### config.mk
export PLATFORM = ihp-sg13g2
export DESIGN_NAME = led_pulse_stretcher
export DESIGN_NICKNAME = d
export VERILOG_FILES = /design/src/rtl/led_pulse_stretcher.sv
export SDC_FILE = /design/constraint.sdc
export NUM_CORES = 1
export LEC_CHECK = 0
export BUFFER_PORTS_ARGS = -buffer_cell sg13g2_buf_2
export CAP_MARGIN = 20
export CORE_MARGIN = 25
export CORE_UTILIZATION = 55
export CTS_BUF_LIST = sg13g2_buf_2
export CTS_CLUSTER_SIZE = 5
export DETAILED_ROUTE_END_ITERATION = 7
export GPL_TIMING_DRIVEN = 1
export PLACE_DENSITY = 0.79
export SETUP_SLACK_MARGIN = 0.05
export SLEW_MARGIN = 20
export SYNTH_ARGS = -nofsm -noshare
export SYNTH_HDL_FRONTEND = slang
export SYNTH_SLANG_ARGS = --single-unit
### constraint.sdc
create_clock -name i_clk -period 1.7 [get_ports i_clk]
set_input_delay 0.085 -clock i_clk [delete_from_list [all_inputs] [get_ports i_clk]]
set_output_delay 0.085 -clock i_clk [all_outputs]
set_load 0.05 [all_outputs]
### src/rtl/led_pulse_stretcher.sv
// led_pulse_stretcher: per-channel event stretcher (IDLE/ON/GAP) with a
// shared PWM dimmer. Turns single-cycle strobes into visible LED blinks.
module led_pulse_stretcher #(
  parameter int unsigned NCH         = 4,
  parameter int unsigned HOLD_CYCLES = 2500000,
  parameter int unsigned GAP_CYCLES  = 1250000,
  parameter int unsigned RETRIGGER   = 0,
  parameter int unsigned PWM_BITS    = 4
) (
  input  logic                i_clk,
  input  logic                i_reset_n,
  input  logic [NCH-1:0]      i_event,
  input  logic [PWM_BITS-1:0] i_brightness,
  output logic [NCH-1:0]      o_led,
  output logic [NCH-1:0]      o_busy
);

  localparam int unsigned MAX_HG = (HOLD_CYCLES > GAP_CYCLES) ? HOLD_CYCLES : GAP_CYCLES;
  localparam int unsigned MAX_C  = (MAX_HG > 2) ? MAX_HG : 2;
  localparam int unsigned TW     = $clog2(MAX_C);

  localparam logic [TW-1:0] HOLD_LD = TW'(HOLD_CYCLES - 1);
  localparam logic [TW-1:0] GAP_LD  = TW'((GAP_CYCLES > 0) ? GAP_CYCLES - 1 : 0);
  localparam logic [PWM_BITS-1:0] CNT_MAX = PWM_BITS'((1 << PWM_BITS) - 2);
  localparam logic RETRIG = (RETRIGGER != 0);

  typedef enum logic [1:0] {
    S_IDLE = 2'd0,
    S_ON   = 2'd1,
    S_GAP  = 2'd2
  } state_t;

  state_t            r_state     [NCH];
  state_t            w_state_nxt [NCH];
  logic [TW-1:0]     r_timer     [NCH];
  logic [TW-1:0]     w_timer_nxt [NCH];
  logic [NCH-1:0]    r_pend;
  logic [NCH-1:0]    w_pend_nxt;
  logic [NCH-1:0]    w_led_nxt;
  logic [NCH-1:0]    w_busy_nxt;

  logic [PWM_BITS-1:0] r_cnt;
  logic [PWM_BITS-1:0] r_lat;
  logic [PWM_BITS-1:0] w_cnt_nxt;
  logic [PWM_BITS-1:0] w_lat_nxt;
  logic                w_pwm_on_nxt;

  // PWM next state: the latch follows the counter into 0 so each period
  // uses one consistent brightness; the LED is driven from the next values.
  always_comb begin
    w_cnt_nxt    = (r_cnt == CNT_MAX) ? '0 : r_cnt + 1'b1;
    w_lat_nxt    = (w_cnt_nxt == '0) ? i_brightness : r_lat;
    w_pwm_on_nxt = (w_cnt_nxt < w_lat_nxt);
  end

  // PWM counter and brightness latch
  always_ff @(posedge i_clk or negedge i_reset_n) begin
    if (!i_reset_n) begin
      r_cnt <= '0;
      r_lat <= '0;
    end else begin
      r_cnt <= w_cnt_nxt;
      r_lat <= w_lat_nxt;
    end
  end

  // Channel state register plus registered outputs
  always_ff @(posedge i_clk or negedge i_reset_n) begin
    if (!i_reset_n) begin
      for (int unsigned n = 0; n < NCH; n++) begin
        r_state[n] <= S_IDLE;
        r_timer[n] <= '0;
      end
      r_pend <= '0;
      o_led  <= '0;
      o_busy <= '0;
    end else begin
      for (int unsigned n = 0; n < NCH; n++) begin
        r_state[n] <= w_state_nxt[n];
        r_timer[n] <= w_timer_nxt[n];
      end
      r_pend <= w_pend_nxt;
      o_led  <= w_led_nxt;
      o_busy <= w_busy_nxt;
    end
  end

  // Channel next-state: hold timer, optional gap, one queued blink
  always_comb begin
    w_pend_nxt = r_pend;
    for (int unsigned n = 0; n < NCH; n++) begin
      w_state_nxt[n] = r_state[n];
      w_timer_nxt[n] = r_timer[n];
      case (r_state[n])
        S_IDLE: begin
          if (i_event[n]) begin
            w_state_nxt[n] = S_ON;
            w_timer_nxt[n] = HOLD_LD;
            w_pend_nxt[n]  = 1'b0;
          end
        end
        S_ON: begin
          if (RETRIG && i_event[n]) begin
            w_timer_nxt[n] = HOLD_LD;
          end else if (r_timer[n] == '0) begin
            if (GAP_CYCLES > 0) begin
              w_state_nxt[n] = S_GAP;
              w_timer_nxt[n] = GAP_LD;
              w_pend_nxt[n]  = r_pend[n] | i_event[n];
            end else if (r_pend[n] | i_event[n]) begin
              // zero gap: the gap-exit decision happens on this same edge
              w_state_nxt[n] = S_ON;
              w_timer_nxt[n] = HOLD_LD;
              w_pend_nxt[n]  = 1'b0;
            end else begin
              w_state_nxt[n] = S_IDLE;
              w_timer_nxt[n] = '0;
              w_pend_nxt[n]  = 1'b0;
            end
          end else begin
            w_timer_nxt[n] = r_timer[n] - 1'b1;
            w_pend_nxt[n]  = r_pend[n] | (i_event[n] & ~RETRIG);
          end
        end
        S_GAP: begin
          if (r_timer[n] == '0) begin
            if (r_pend[n] | i_event[n]) begin
              w_state_nxt[n] = S_ON;
              w_timer_nxt[n] = HOLD_LD;
            end else begin
              w_state_nxt[n] = S_IDLE;
              w_timer_nxt[n] = '0;
            end
            w_pend_nxt[n] = 1'b0;
          end else begin
            w_timer_nxt[n] = r_timer[n] - 1'b1;
            w_pend_nxt[n]  = r_pend[n] | i_event[n];
          end
        end
        default: begin
          w_state_nxt[n] = S_IDLE;
          w_timer_nxt[n] = '0;
          w_pend_nxt[n]  = 1'b0;
        end
      endcase
    end
  end

  // Output decode from next state (registered in the state block)
  always_comb begin
    w_led_nxt  = '0;
    w_busy_nxt = '0;
    for (int unsigned n = 0; n < NCH; n++) begin
      w_led_nxt[n]  = (w_state_nxt[n] == S_ON) && w_pwm_on_nxt;
      w_busy_nxt[n] = (w_state_nxt[n] != S_IDLE);
    end
  end

endmodule

==> Word level (Yosys, flattened, before mapping) <==
Index checks and enable logic that the tools add are counted.
{ "op_classes": {"n_addsub": 5, "order_cmp": 1, "eq_ne": 17, "n_mux": 54, "n_bitwise": 4, "n_reduce_logical": 17} }
{ "op_table": {"columns": ["operator", "count"], "rows": [
  ["two-way mux 22 bit", 16],
  ["one-hot mux 22 bit (3 select lines)", 4],
  ["logical NOT 22 bit", 4],
  ["subtractor 22 x 1 -> 22 bit, second input constant", 4],
  ["two-way mux 2 bit", 12],
  ["one-hot mux 2 bit (3 select lines)", 4],
  ["== test 2 x 1 -> 1 bit, second input constant", 8],
  ["two-way mux 1 bit", 12],
  ["one-hot mux 1 bit (3 select lines)", 4],
  ["== test 2 bit, second input constant", 4],
  ["logical NOT 2 bit", 4],
  ["two-way mux 4 bit", 2],
  ["!= test 2 bit, second input constant", 4],
  ["nonzero test 2 bit", 4],
  ["adder 4 x 1 -> 4 bit, second input constant", 1],
  ["== test 4 bit, second input constant", 1],
  ["logical AND 1 bit", 4],
  ["logical NOT 4 bit", 1],
  ["< comparator 4 bit", 1],
  ["bitwise OR 1 bit", 4]
]} }
{ "word_totals": {"regBits": 116, "input_bits": 10, "output_inout_bits": 8, "wordCells": 114} }

==> Logic depth before layout (Yosys ltp) <==
Gate-level depths: netlist of the first run.
{ "depth": {"word_depth": 6, "depth_mapped": 9, "depth_no_buf": 6} }

==> Worst setup path after synthesis of the first run <==
OpenSTA, ideal clock, no wires.
{ "synth_path": {"path_type": "reg2reg", "startpoint": "reg r_timer[0] in the netlist's numbering", "endpoint": "reg r_timer[15] in the netlist's numbering", "setup_ns": 0.119, "arrival_time_ns": 1.204, "t_required_ns": 1.581, "slack_ns": 0.377, "stages_incl_launch_ff": 10, "path_buffers": 3, "synth_period_minus_slack_ns": 1.323, "path_cell_list": "dfrbpq_1 nor3_2 and4_1 buf_2 and3_1 buf_4 or2_1 buf_8 o21ai_1 a21o_1"} }
{ "synth_between": {"elab_chain_len": 3, "elab_cells_between_ends": 5, "classes_between": "add/sub (1); mux (3); reduce/logical (1)"} }
{ "synth_lines": {"columns": ["item", "line_no", "rtl"], "rows": [
  ["start, declared", "35", "logic [TW-1:0] r_timer [NCH];"],
  ["start signal, assigned by index", "80", "r_timer[n] <= w_timer_nxt[n];"],
  ["subtractor 22 x 1 -> 22 bit / logical NOT 22 bit (equally long branches)", null, null],
  ["two-way mux 22 bit, on equally long branches", "126, 105", null],
  ["one-hot mux 22 bit (3 select lines) *", "94", "case (r_state[n])"]
]} }
Every way passes the cells marked *; elsewhere a longest branch is shown, timed or not.
A chain may end at the register's enable or synchronous reset.

==> Final worst setup path of the first run <==
{ "layout_path": {"startpoint": "reg r_timer[51] in the netlist's numbering", "endpoint": "reg r_timer[50] in the netlist's numbering"} }
{ "layout_between": {"elab_chain_len": 3, "elab_cells_between_ends": 4, "classes_between": "mux (3); reduce/logical (1)"} }
{ "layout_lines": {"columns": ["item", "line_no"], "rows": [
  ["logical NOT 22 bit *", "105, 126"],
  ["two-way mux 22 bit, on equally long branches", "126, 105"],
  ["one-hot mux 22 bit (3 select lines) *", "94"]
]} }
Marked as above.

==> results of run 1 <==
-- through the flow --
| stage | hold slack [ns] | area [um^2] | utilization [%] |
|---|---|---|---|
| floorplan | 0.182 | 11800 | - |
| global placement | 0.286 | 12000 | 57.1 |
| detailed placement | 0.295 | 12000 | 57.1 |
| CTS | 0.224 | 12600 | 60.2 |
| global route | 0.178 | 12700 | 60.5 |
| finish | 0.235 | 12700 | 60.5 |
-- worst max-delay path by stage --
stage,slack (ns),from,endpoint,depth (start not counted)
floorplan,0.38,r_timer[0]$_DFFE_PN0P_,r_timer[15]$_DFFE_PN0P_,9
finish,0.11,r_timer[51]$_DFFE_PN0P_,r_timer[50]$_DFFE_PN0P_,7
global route,0.02,r_timer[51]$_DFFE_PN0P_,r_timer[44]$_DFFE_PN0P_,7
detailed placement,0.12,r_timer[48]$_DFFE_PN0P_,r_timer[58]$_DFFE_PN0P_,7
global placement,0.20,r_timer[48]$_DFFE_PN0P_,r_timer[49]$_DFFE_PN0P_,7
CTS,0.10,r_timer[48]$_DFFE_PN0P_,r_timer[58]$_DFFE_PN0P_,7
-- cell usage after synthesis --
library cell,count,area [um^2]
or2_1,11,99.8
o21ai_1,94,853
nor2b_1,16,145
nand2_1,38,276
a21oi_1,55,499
nand4_1,6,65.3
a21oi_2,2,29.0
and2_1,15,136
a221oi_1,8,116
nand3_1,12,109
dfrbpq_1,116,5680
nor3_1,30,272
mux2_1,14,254
buf_4,9,131
buf_1,26,189
nand2_2,3,32.7
and3_1,7,88.9
a21o_1,59,749
buf_2,9,81.6
nor3_2,4,65.3
or3_1,3,38.1
inv_1,54,294
nor4_2,3,65.3
a22oi_1,45,488
buf_8,4,94.3
xor2_1,1,14.5
nor2_1,66,479
nand2b_1,17,154
nor4_1,19,207
and4_1,4,58.1
or4_1,1,14.5
nand3b_1,5,63.5
-- power groups by stage --
| stage | logic [mW] | registers [mW] | clock network (mW) |
|---|---|---|---|
| 2_1_floorplan | 0.319 | 4.05 | 0 |
| 3_3_place_gp | 0.455 | 4.06 | 0 |
| 3_5_place_dp | 0.478 | 4.08 | 0 |
| 4_1_cts | 0.494 | 4.03 | 1.33 |
| 5_1_grt | 0.552 | 4.06 | 1.47 |
| 6_report | 0.496 | 4.04 | 1.33 |
-- area by class of cell --
class | instances | area [um^2]
clock buffers | 49 | 445
clock inverters | 12 | 65.3
fillers | 1086 | 8290
flip-flops and latches | 116 | 5680
inverters | 54 | 294
multi-input cells | 538 | 5400
repair buffers | 91 | 784
-- worst register-to-register path: stages, from the launching register on --
cell	delay [ns]
dfrbpq_1	0.23
nor4_1	0.22
nor2b_2	0.20
nand2_2	0.11
o21ai_1	0.33
buf_1	0.19
o21ai_1	0.08
a21o_1	0.13
-- kinds of logic (layout without fill, tap and decap cells) --
group                  count (synthesis)  count (layout)
AO/OA/AOI/OAI                        263             263
XOR/XNOR                               1               1
AND/OR/NAND/NOR                      260             260
buffers and inverters                102             206
multiplexers                          14              14
flip-flops                           116             116
-- flip-flops by register name (all words and copies together), names as in the netlist --
signal,count
o_busy,4
o_led,4
r_cnt,4
r_lat,4
r_pend,4
r_state,8
r_timer,88
-- what timing repair did --
action	CTS	global route
setup buffers	0	2
endpoints found under the hold margin	22	0
resized for setup	0	8
setup endpoints to repair	0	26
hold buffers	9	0
-- routing by layer --
layer / routed length, um / GRT usage, % / up-vias / share of wire [%]
Metal5: 0 / 0 / - / 0
Metal1: - / - / 2961 / -
Metal2: 11100 / 18.9 / 2718 / 53
Metal3: 8710 / 10.2 / 270 / 41
Metal4: 1210 / 0.364 / 0 / 5.8
==> metrics.cfg, run 1 <==
[placed_design]
io_buffer_count = 17
globalplace.congestion = 0.482
hpwl_um = 15000
place_inst = 788
place_ws_ns = 0.122

[grt]
antenna_found_initial = 0
grt_pass1_vias = 5750
track_usage_pct = 7.11
grt_pass1_wl_um = 33800
grt_overflow = 0
grt_max_degree = 17

[setup_path]
cp-start-kind = register
crit_chain = nor4_1 > nor2b_2 > nand2_2 > o21ai_1 > buf_1 > o21ai_1 > a21o_1
critical_path_buf_inv_count = 1
crit_path_max_fanout = 6
crit_family = compound AO/OA/AOI/OAI gates
rrSetupSlack_ns = 0.11
r2r-start = r_timer[51]$_DFFE_PN0P_
path_class = reg2reg
cp_slowest_cell = o21ai_1
cp.arrival_ns = 1.92
critPathRequiredTime_ns = 2.02
r2r_cells = 7
path_common_cell = o21ai_1
r2r-end = r_timer[50]$_DFFE_PN0P_
cp-end-kind = register
slowest_delay_ns = 0.33

[timing]
finalSetupViolations = 0
rsz0062_at_grt = no
fin_tns_setup_ns = 0
layout_setup_ws_ns = 0.108
finalMaxSlewViolations = 0
worst_pin_slew_ns = 0.376
drv_fanout = 1
max_freq_mhz = 628
skew_ns = 0.0182
finalCriticalPeriod_ns = 1.59
post-route-period-util_pct = 93.6
hold_violations = 0
relSlewSlack_pct = 85.0

[synth]
ys_warn_count = 1
ys_ff_latch = 116
synth-compound-area-share_pct = 23.1
synth_fp_nets = 766
yosysSeqAreaShare_pct = 48.0
syn_area_um2 = 11800
synthXorXnorAreaFrac_pct = 0.123
ys_types = 32
synth_comb_area_leader = compound AO/OA/AOI/OAI gates
synth-simple-area-share_pct = 20.0
muxShareOfSynthArea_pct = 2.14
syn_avg_cell_area_um2 = 15.7
synth_cells = 756

[clocking]
cts_buffers = 49
cts_root_buffer = buf_2
clk_latency_ns = 0.44
clkTransAtPathRegs_ns = 0.05
cts_tree = done
cts.sinks = 116
cts_max_level = 5
max-clock-path-buffers = 3

[floorplan]
num_rows = 38
core_area_um2 = 21000
die_h_um = 197
die_x_um = 197
dieArea_um2 = 38700
num_io_pins = 18
n_tap_cell = 0
start_util_pct = 56.5

[drt]
drtPass1Iterations = 4
avgRoutedWirePerCell_um = 24.5
drt_wl_total_um = 21000
postRouteAntennaNets = 0
drt_iter0_drc = 405
drcViolationCount = 0
vias_per_cell = 6.92
vias = 5949

[finish]
layout-drive-gt1-share_pct = 10.5
final_common_cell = dfrbpq_1
mostFrequentLayoutCells = dfrbpq_1 (116), o21ai_1 (94), buf_2 (72)
area_growth_pct = 6.97
final_cells = 860
n_antenna_cell = 0
layout.nets = 860

[worst_hold_path]
holdCritPathClass = in2reg
hold_path_depth = 3
min_from = i_brightness[0]
hold-path-endpoint = r_lat[0]$_DFF_PN0_

[pwr]
p_int_mw = 4.67
p_switching_mw = 1.19
leakage_nw = 581
seq_power_share_pct = 68.9
pwr-share-clk_pct = 22.6
power_frac_comb_pct = 8.5
totalPowerFinal_mw = 5.86
switching_share_pct = 20.3
ir_drop_v = 0.0104
powerDensity_nw_per_um2 = 463

[status]
status = finished, violations left
violations = max-fanout violations

[job]
cap_violations = 0

Note: power is estimated with default switching activity, not from simulation.
==> inputs of run 2 (changes only) <==
--- a/config.mk
+++ b/config.mk
@@ -7,9 +7,8 @@
 export LEC_CHECK = 0
 export BUFFER_PORTS_ARGS = -buffer_cell sg13g2_buf_2
 export CAP_MARGIN = 20
-export CORE_MARGIN = 25
 export CORE_UTILIZATION = 55
-export CTS_BUF_LIST = sg13g2_buf_2
+export CTS_BUF_LIST = sg13g2_buf_8
 export CTS_CLUSTER_SIZE = 5
 export DETAILED_ROUTE_END_ITERATION = 7
 export GPL_TIMING_DRIVEN = 1
==> metrics.cfg, run 2 (synthesis gave the netlist of run 1 again) <==
[floorplan]
n_tap_cell = 0  ; unchanged
die_h_um = 182  ; was 197 um
num_io_pins = 18  ; unchanged
core_area_um2 = 21000  ; about the same
num_rows = 38  ; unchanged
start_util_pct = 56.3  ; was 56.5%
dieArea_um2 = 33000  ; was 38700 um^2
die_x_um = 182  ; was 197 um

[grt]
antenna_found_initial = 0  ; unchanged
grt_pass1_vias = 5856  ; was 5750
grt_pass1_wl_um = 34000  ; was 33800 um
track_usage_pct = 8.44  ; was 7.11%
grt_max_degree = 17  ; unchanged
grt_overflow = 0  ; unchanged

[setup_path]
crit_path_max_fanout = 7  ; was 6
cp.arrival_ns = 1.78  ; was 1.92 ns
path_class = reg2reg  ; unchanged
critPathRequiredTime_ns = 1.88  ; was 2.02 ns
cp-end-kind = register  ; unchanged
cp-start-kind = register  ; unchanged

[timing]
finalMaxSlewViolations = 0  ; unchanged
fin_tns_setup_ns = 0  ; unchanged
drv_fanout = 1  ; unchanged
max_freq_mhz = 625  ; was 628 MHz
layout_setup_ws_ns = 0.0999  ; was 0.108 ns
fin_hold_ws_ns = 0.0360  ; was 0.235 ns
finalCriticalPeriod_ns = 1.60  ; was 1.59 ns
post-route-period-util_pct = 94.1  ; was 93.6%
relSlewSlack_pct = 85.3  ; was 85.0%
rsz0062_at_grt = no  ; unchanged
finalSetupViolations = 0  ; unchanged
hold_violations = 0  ; unchanged
skew_ns = 0.00480  ; was 0.0182 ns
worst_pin_slew_ns = 0.369  ; was 0.376 ns

[finish]
fill_cells = 1024  ; was 1086
n_antenna_cell = 0  ; unchanged
top_register = r_timer  ; unchanged
reg_top3 = r_timer: 88 flops, r_state: 8 flops  ; unchanged
area_growth_pct = 12.5  ; was 6.97%
largest_reg_flops = 88  ; unchanged
final_common_cell = dfrbpq_1  ; unchanged
layout-drive-gt1-share_pct = 10.5  ; about the same
mostFrequentLayoutCells = dfrbpq_1 (116), o21ai_1 (94), inv_1 (66), nor2_1 (66)  ; was dfrbpq_1 (116), o21ai_1 (94), buf_2 (72)
utilization_pct = 63.4  ; was 60.5%
final_area_um2 = 13300  ; was 12700 um^2
layout.nets = 855  ; was 860

[clocking]
cts_buffers = 49  ; unchanged
cts_root_buffer = buf_8  ; was buf_2
cts.sinks = 116  ; unchanged
max-clock-path-buffers = 3  ; unchanged
cts_tree = done  ; unchanged
clkTransAtPathRegs_ns = 0.02  ; was 0.05 ns
clk_latency_ns = 0.30  ; was 0.44 ns
cts_max_level = 5  ; unchanged

[drt]
wl_metal2_um = 10600  ; was 11100 um
avgRoutedWirePerCell_um = 23.8  ; was 24.5 um
drtPass1Iterations = 4  ; unchanged
vias_per_cell = 6.81  ; was 6.92
drt_wl_total_um = 20300  ; was 21000 um
top_layer_used = Metal4  ; unchanged
drt_iter0_drc = 397  ; was 405
postRouteAntennaNets = 0  ; unchanged
drcViolationCount = 0  ; unchanged
wl_metal3_um = 8860  ; was 8710 um
metal4_length_um = 854  ; was 1210 um
vias = 5819  ; was 5949

[pwr]
powerDensity_nw_per_um2 = 572  ; was 463 nW/um^2
ir_drop_v = 0.00756  ; was 0.0104 V
leakage_nw = 573  ; was 581 nW

[status]
status = finished, violations left  ; unchanged
violations = max-fanout violations  ; unchanged

[placed_design]
io_buffer_count = 17  ; unchanged
globalplace.congestion = 0.482  ; about the same
hpwl_um = 14500  ; was 15000 um
place_ws_ns = 0.108  ; was 0.122 ns
dpl-instance-area_um2 = 12000  ; about the same

[job]
cap_violations = 0  ; unchanged

[worst_hold_path]
holdCritPathClass = in2async  ; was in2reg

[run 2: final cells by class]
| type | instances | area (um^2) | share of cell area [%] |
|---|---|---|---|
| Clock buffer | 49 | 1160 | 8.67 |
| Clock inverter | 12 | 65.3 | 0.490 |
| Inverter | 54 | 294 | 2.20 |
| Multi-Input combinational cell | 538 | 5410 | 40.6 |
| Sequential cell | 116 | 5680 | 42.6 |
| Timing Repair Buffer | 86 | 724 | 5.43 |
[run 2: worst paths after layout]
path                                               from                      end  slack [ns]  cells after the start
worst min-delay path                          i_reset_n  r_timer[24]$_DFFE_PN0P_        0.04                      1
min in group i_clk                           i_event[0]      o_busy[0]$_DFF_PN0_        0.04                      3
worst max register to register  r_timer[24]$_DFFE_PN0P_  r_timer[42]$_DFFE_PN0P_         0.1                      8
worst max-delay path            r_timer[24]$_DFFE_PN0P_  r_timer[42]$_DFFE_PN0P_         0.1                      8
max in group asynchronous                     i_reset_n  r_timer[20]$_DFFE_PN0P_        1.11                      4
worst min register to register   r_timer[9]$_DFFE_PN0P_   r_timer[9]$_DFFE_PN0P_        0.29                      2
[run 2: critical path: stages, from the launching register on]
cell      delay, ns
dfrbpq_1       0.20
nor3_2         0.20
and4_1         0.25
nand3_1        0.20
buf_1          0.12
a21oi_2        0.15
buf_1          0.16
o21ai_1        0.09
a21o_1         0.12
[run 2: metal layers]
layer / vias up / global-route usage, %
Metal1: 2975 / -
Metal4: 0 / 0.0543
Metal3: 182 / 13.1
Metal2: 2662 / 21.6
Metal5: - / 0
[run 2: what timing repair did]
action | 4_1_cts | 5_1_grt
hold buffers | 2 | 0
hold endpoints to repair | 2 | 0
endpoints found under the setup margin | 0 | 38
setup buffers | 0 | 4
gates resized for setup | 0 | 4
[run 2: through the flow]
step | total power [mW] | cells
floorplan | 4.37 | 756
global placement | 4.52 | 788
detailed placement | 4.55 | 788
CTS | 7.64 | 851
global route | 7.91 | 855
finish | 7.62 | 855
[run 2: power by group]
part / total, mW / internal, mW / switching, mW
clock network: 3.06 / 2.12 / 0.942
logic: 0.490 / 0.205 / 0.285
registers: 4.07 / 3.90 / 0.164
==> inputs of run 3 (changes only) <==
--- a/config.mk
+++ b/config.mk
@@ -13,6 +13,7 @@
 export DETAILED_ROUTE_END_ITERATION = 7
 export GPL_TIMING_DRIVEN = 1
 export PLACE_DENSITY = 0.79
+export REMOVE_ABC_BUFFERS = 1
 export SETUP_SLACK_MARGIN = 0.05
 export SLEW_MARGIN = 20
 export SYNTH_ARGS = -nofsm -noshare
==> metrics.cfg, run 3 (synthesis gave the netlist of run 1 again) <==
[status]
status = finished, violations left  ; unchanged
violations = max-fanout violations  ; unchanged

[finish]
area_growth_pct = 12.5  ; about the same
utilization_pct = 63.4  ; about the same
multi_input_area_um2 = 5420  ; was 5410 um^2
final_area_um2 = 13300  ; about the same
mostFrequentLayoutCells = dfrbpq_1 (116), o21ai_1 (94), inv_1 (66), nor2_1 (66), buf_1 (64)  ; was dfrbpq_1 (116), o21ai_1 (94), inv_1 (66), nor2_1 (66)
seq_area_um2 = 5680  ; unchanged
reg_top3 = r_timer: 88 flops, r_state: 8 flops  ; unchanged
largest_reg_flops = 88  ; unchanged
fill_cells = 1044  ; was 1024
n_antenna_cell = 0  ; unchanged
final_common_cell = dfrbpq_1  ; unchanged
layout.nets = 859  ; was 855
layout-drive-gt1-share_pct = 10.6  ; was 10.5%
top_register = r_timer  ; unchanged

[grt]
grt_overflow = 0  ; unchanged
grt_max_degree = 17  ; unchanged
antenna_found_initial = 0  ; unchanged
grt_pass1_vias = 5746  ; was 5856
grt_pass1_wl_um = 34600  ; was 34000 um
track_usage_pct = 8.60  ; was 8.44%

[floorplan]
dieArea_um2 = 33000  ; unchanged
die_x_um = 182  ; unchanged
n_tap_cell = 0  ; unchanged
start_util_pct = 56.3  ; unchanged
num_io_pins = 18  ; unchanged
die_h_um = 182  ; unchanged
core_area_um2 = 21000  ; unchanged
num_rows = 38  ; unchanged

[timing]
rsz0062_at_grt = no  ; unchanged
fin_tns_setup_ns = 0  ; unchanged
finalSetupViolations = 0  ; unchanged
skew_ns = 0.00497  ; was 0.00480 ns
relSlewSlack_pct = 85.2  ; was 85.3%
drv_fanout = 1  ; unchanged
finalCriticalPeriod_ns = 1.53  ; was 1.60 ns
post-route-period-util_pct = 90.1  ; was 94.1%
finalMaxSlewViolations = 0  ; unchanged
max_freq_mhz = 653  ; was 625 MHz
hold_violations = 0  ; unchanged
worst_pin_slew_ns = 0.372  ; was 0.369 ns

[setup_path]
cp-end-kind = register  ; unchanged
r2r_cells = 7  ; was 8
cp.arrival_ns = 1.71  ; was 1.78 ns
path_class = reg2reg  ; unchanged
cp-start-kind = register  ; unchanged
critPathRequiredTime_ns = 1.88  ; about the same
crit_path_max_fanout = 6  ; was 7

[drt]
drt_wl_total_um = 20900  ; was 20300 um
avgRoutedWirePerCell_um = 24.3  ; was 23.8 um
postRouteAntennaNets = 0  ; unchanged
vias = 5936  ; was 5819
drcViolationCount = 0  ; unchanged
vias_per_cell = 6.91  ; was 6.81
drtPass1Iterations = 6  ; was 4
drt_iter0_drc = 331  ; was 397

[clocking]
cts_buffers = 49  ; unchanged
cts_root_buffer = buf_8  ; unchanged
cts.sinks = 116  ; unchanged
cts_max_level = 5  ; unchanged
cts_tree = done  ; unchanged
clkTransAtPathRegs_ns = 0.02  ; about the same
clk_latency_ns = 0.30  ; about the same
max-clock-path-buffers = 3  ; unchanged

[placed_design]
hpwl_um = 14800  ; was 14500 um
globalplace.congestion = 0.446  ; was 0.482
io_buffer_count = 17  ; unchanged
dpl-instance-area_um2 = 12000  ; about the same

[pwr]
seq_power_share_pct = 53.2  ; was 53.4%
leakage_nw = 567  ; was 573 nW
switching_share_pct = 18.5  ; was 18.2%
pwr-share-clk_pct = 40.4  ; was 40.2%
p_int_mw = 6.23  ; about the same
powerDensity_nw_per_um2 = 574  ; was 572 nW/um^2
p_switching_mw = 1.42  ; was 1.39 mW
ir_drop_v = 0.00800  ; was 0.00756 V
power_frac_comb_pct = 6.4  ; about the same

[worst_hold_path]
holdCritPathClass = in2async  ; unchanged

[job]
cap_violations = 0  ; unchanged

## run 3: changes by cell type in the layout (fill, tap and decap cells not counted)
cell	previous run	this run
buf_1	59	64
buf_2	20	24
buf_4	4	0
a21oi_1	55	53
a21oi_2	2	4
and2_1	15	14
and2_2	0	1
buf_8	50	49
nor3_1	28	29
nor3_2	6	5
## run 3: layout make-up
cell class | count | share of cell area, %
flip-flops and latches | 116 | 42.6
repair buffers | 90 | 5.36
clock buffers | 49 | 8.67
multi-input cells | 538 | 40.6
clock inverters | 12 | 0.490
inverters | 54 | 2.21
## run 3: critical path, stage by stage, from the launching register on
cell	delay, ns
dfrbpq_1	0.21
nor3_1	0.20
and2_1	0.21
nand3_1	0.17
o21ai_1	0.22
buf_1	0.17
o21ai_1	0.09
a21o_1	0.13
## run 3: final timing paths
path | to | slack [ns] | from
setup / recovery | r_timer[49]$_DFFE_PN0P_ | 0.17 | r_timer[48]$_DFFE_PN0P_
max in group asynchronous | r_timer[21]$_DFFE_PN0P_ | 1.07 | i_reset_n
setup reg to reg | r_timer[49]$_DFFE_PN0P_ | 0.17 | r_timer[48]$_DFFE_PN0P_
min in group i_clk | o_busy[0]$_DFF_PN0_ | 0.04 | i_event[0]
hold / removal | r_timer[36]$_DFFE_PN0P_ | 0.02 | i_reset_n
hold reg to reg | r_timer[13]$_DFFE_PN0P_ | 0.30 | r_timer[13]$_DFFE_PN0P_
## run 3: power groups by stage
stage                     Combinational [mW]  Clock, mW  Sequential, mW
final                                  0.491       3.09            4.07
after floorplan                        0.305          0            4.05
after global placement                 0.451          0            4.06
after detailed placement               0.474          0            4.08
after global routing                   0.547       3.26            4.09
after CTS                              0.482       3.11            4.05
## run 3: through the flow
stage                     power (mW)  hold WS [ns]  setup WS [ns]  std cells
after global placement          4.51         0.288          0.134        790
after detailed placement        4.55         0.295         0.0933        790
after global routing            7.90       0.00196         0.0201        859
after floorplan                 4.36         0.182          0.198        708
final                           7.64        0.0171          0.168        859
after CTS                       7.64        0.0166         0.0646        853
## run 3: metal layers
layer	routed length (um)	share of wire [%]	vias to the layer above	track usage, %
Metal1	-	-	2974	-
Metal2	11000	53	2744	22.9
Metal3	8790	42	215	12.7
Metal4	1010	4.8	3	0
Metal5	16	0.077	-	0
## run 3: timing repair
| item | CTS | global route |
|---|---|---|
| setup buffers | 0 | 6 |
| hold buffers | 2 | 0 |
| endpoints found under the hold margin | 2 | 0 |
| gates resized for setup | 0 | 7 |
| setup endpoints to repair | 0 | 38 |
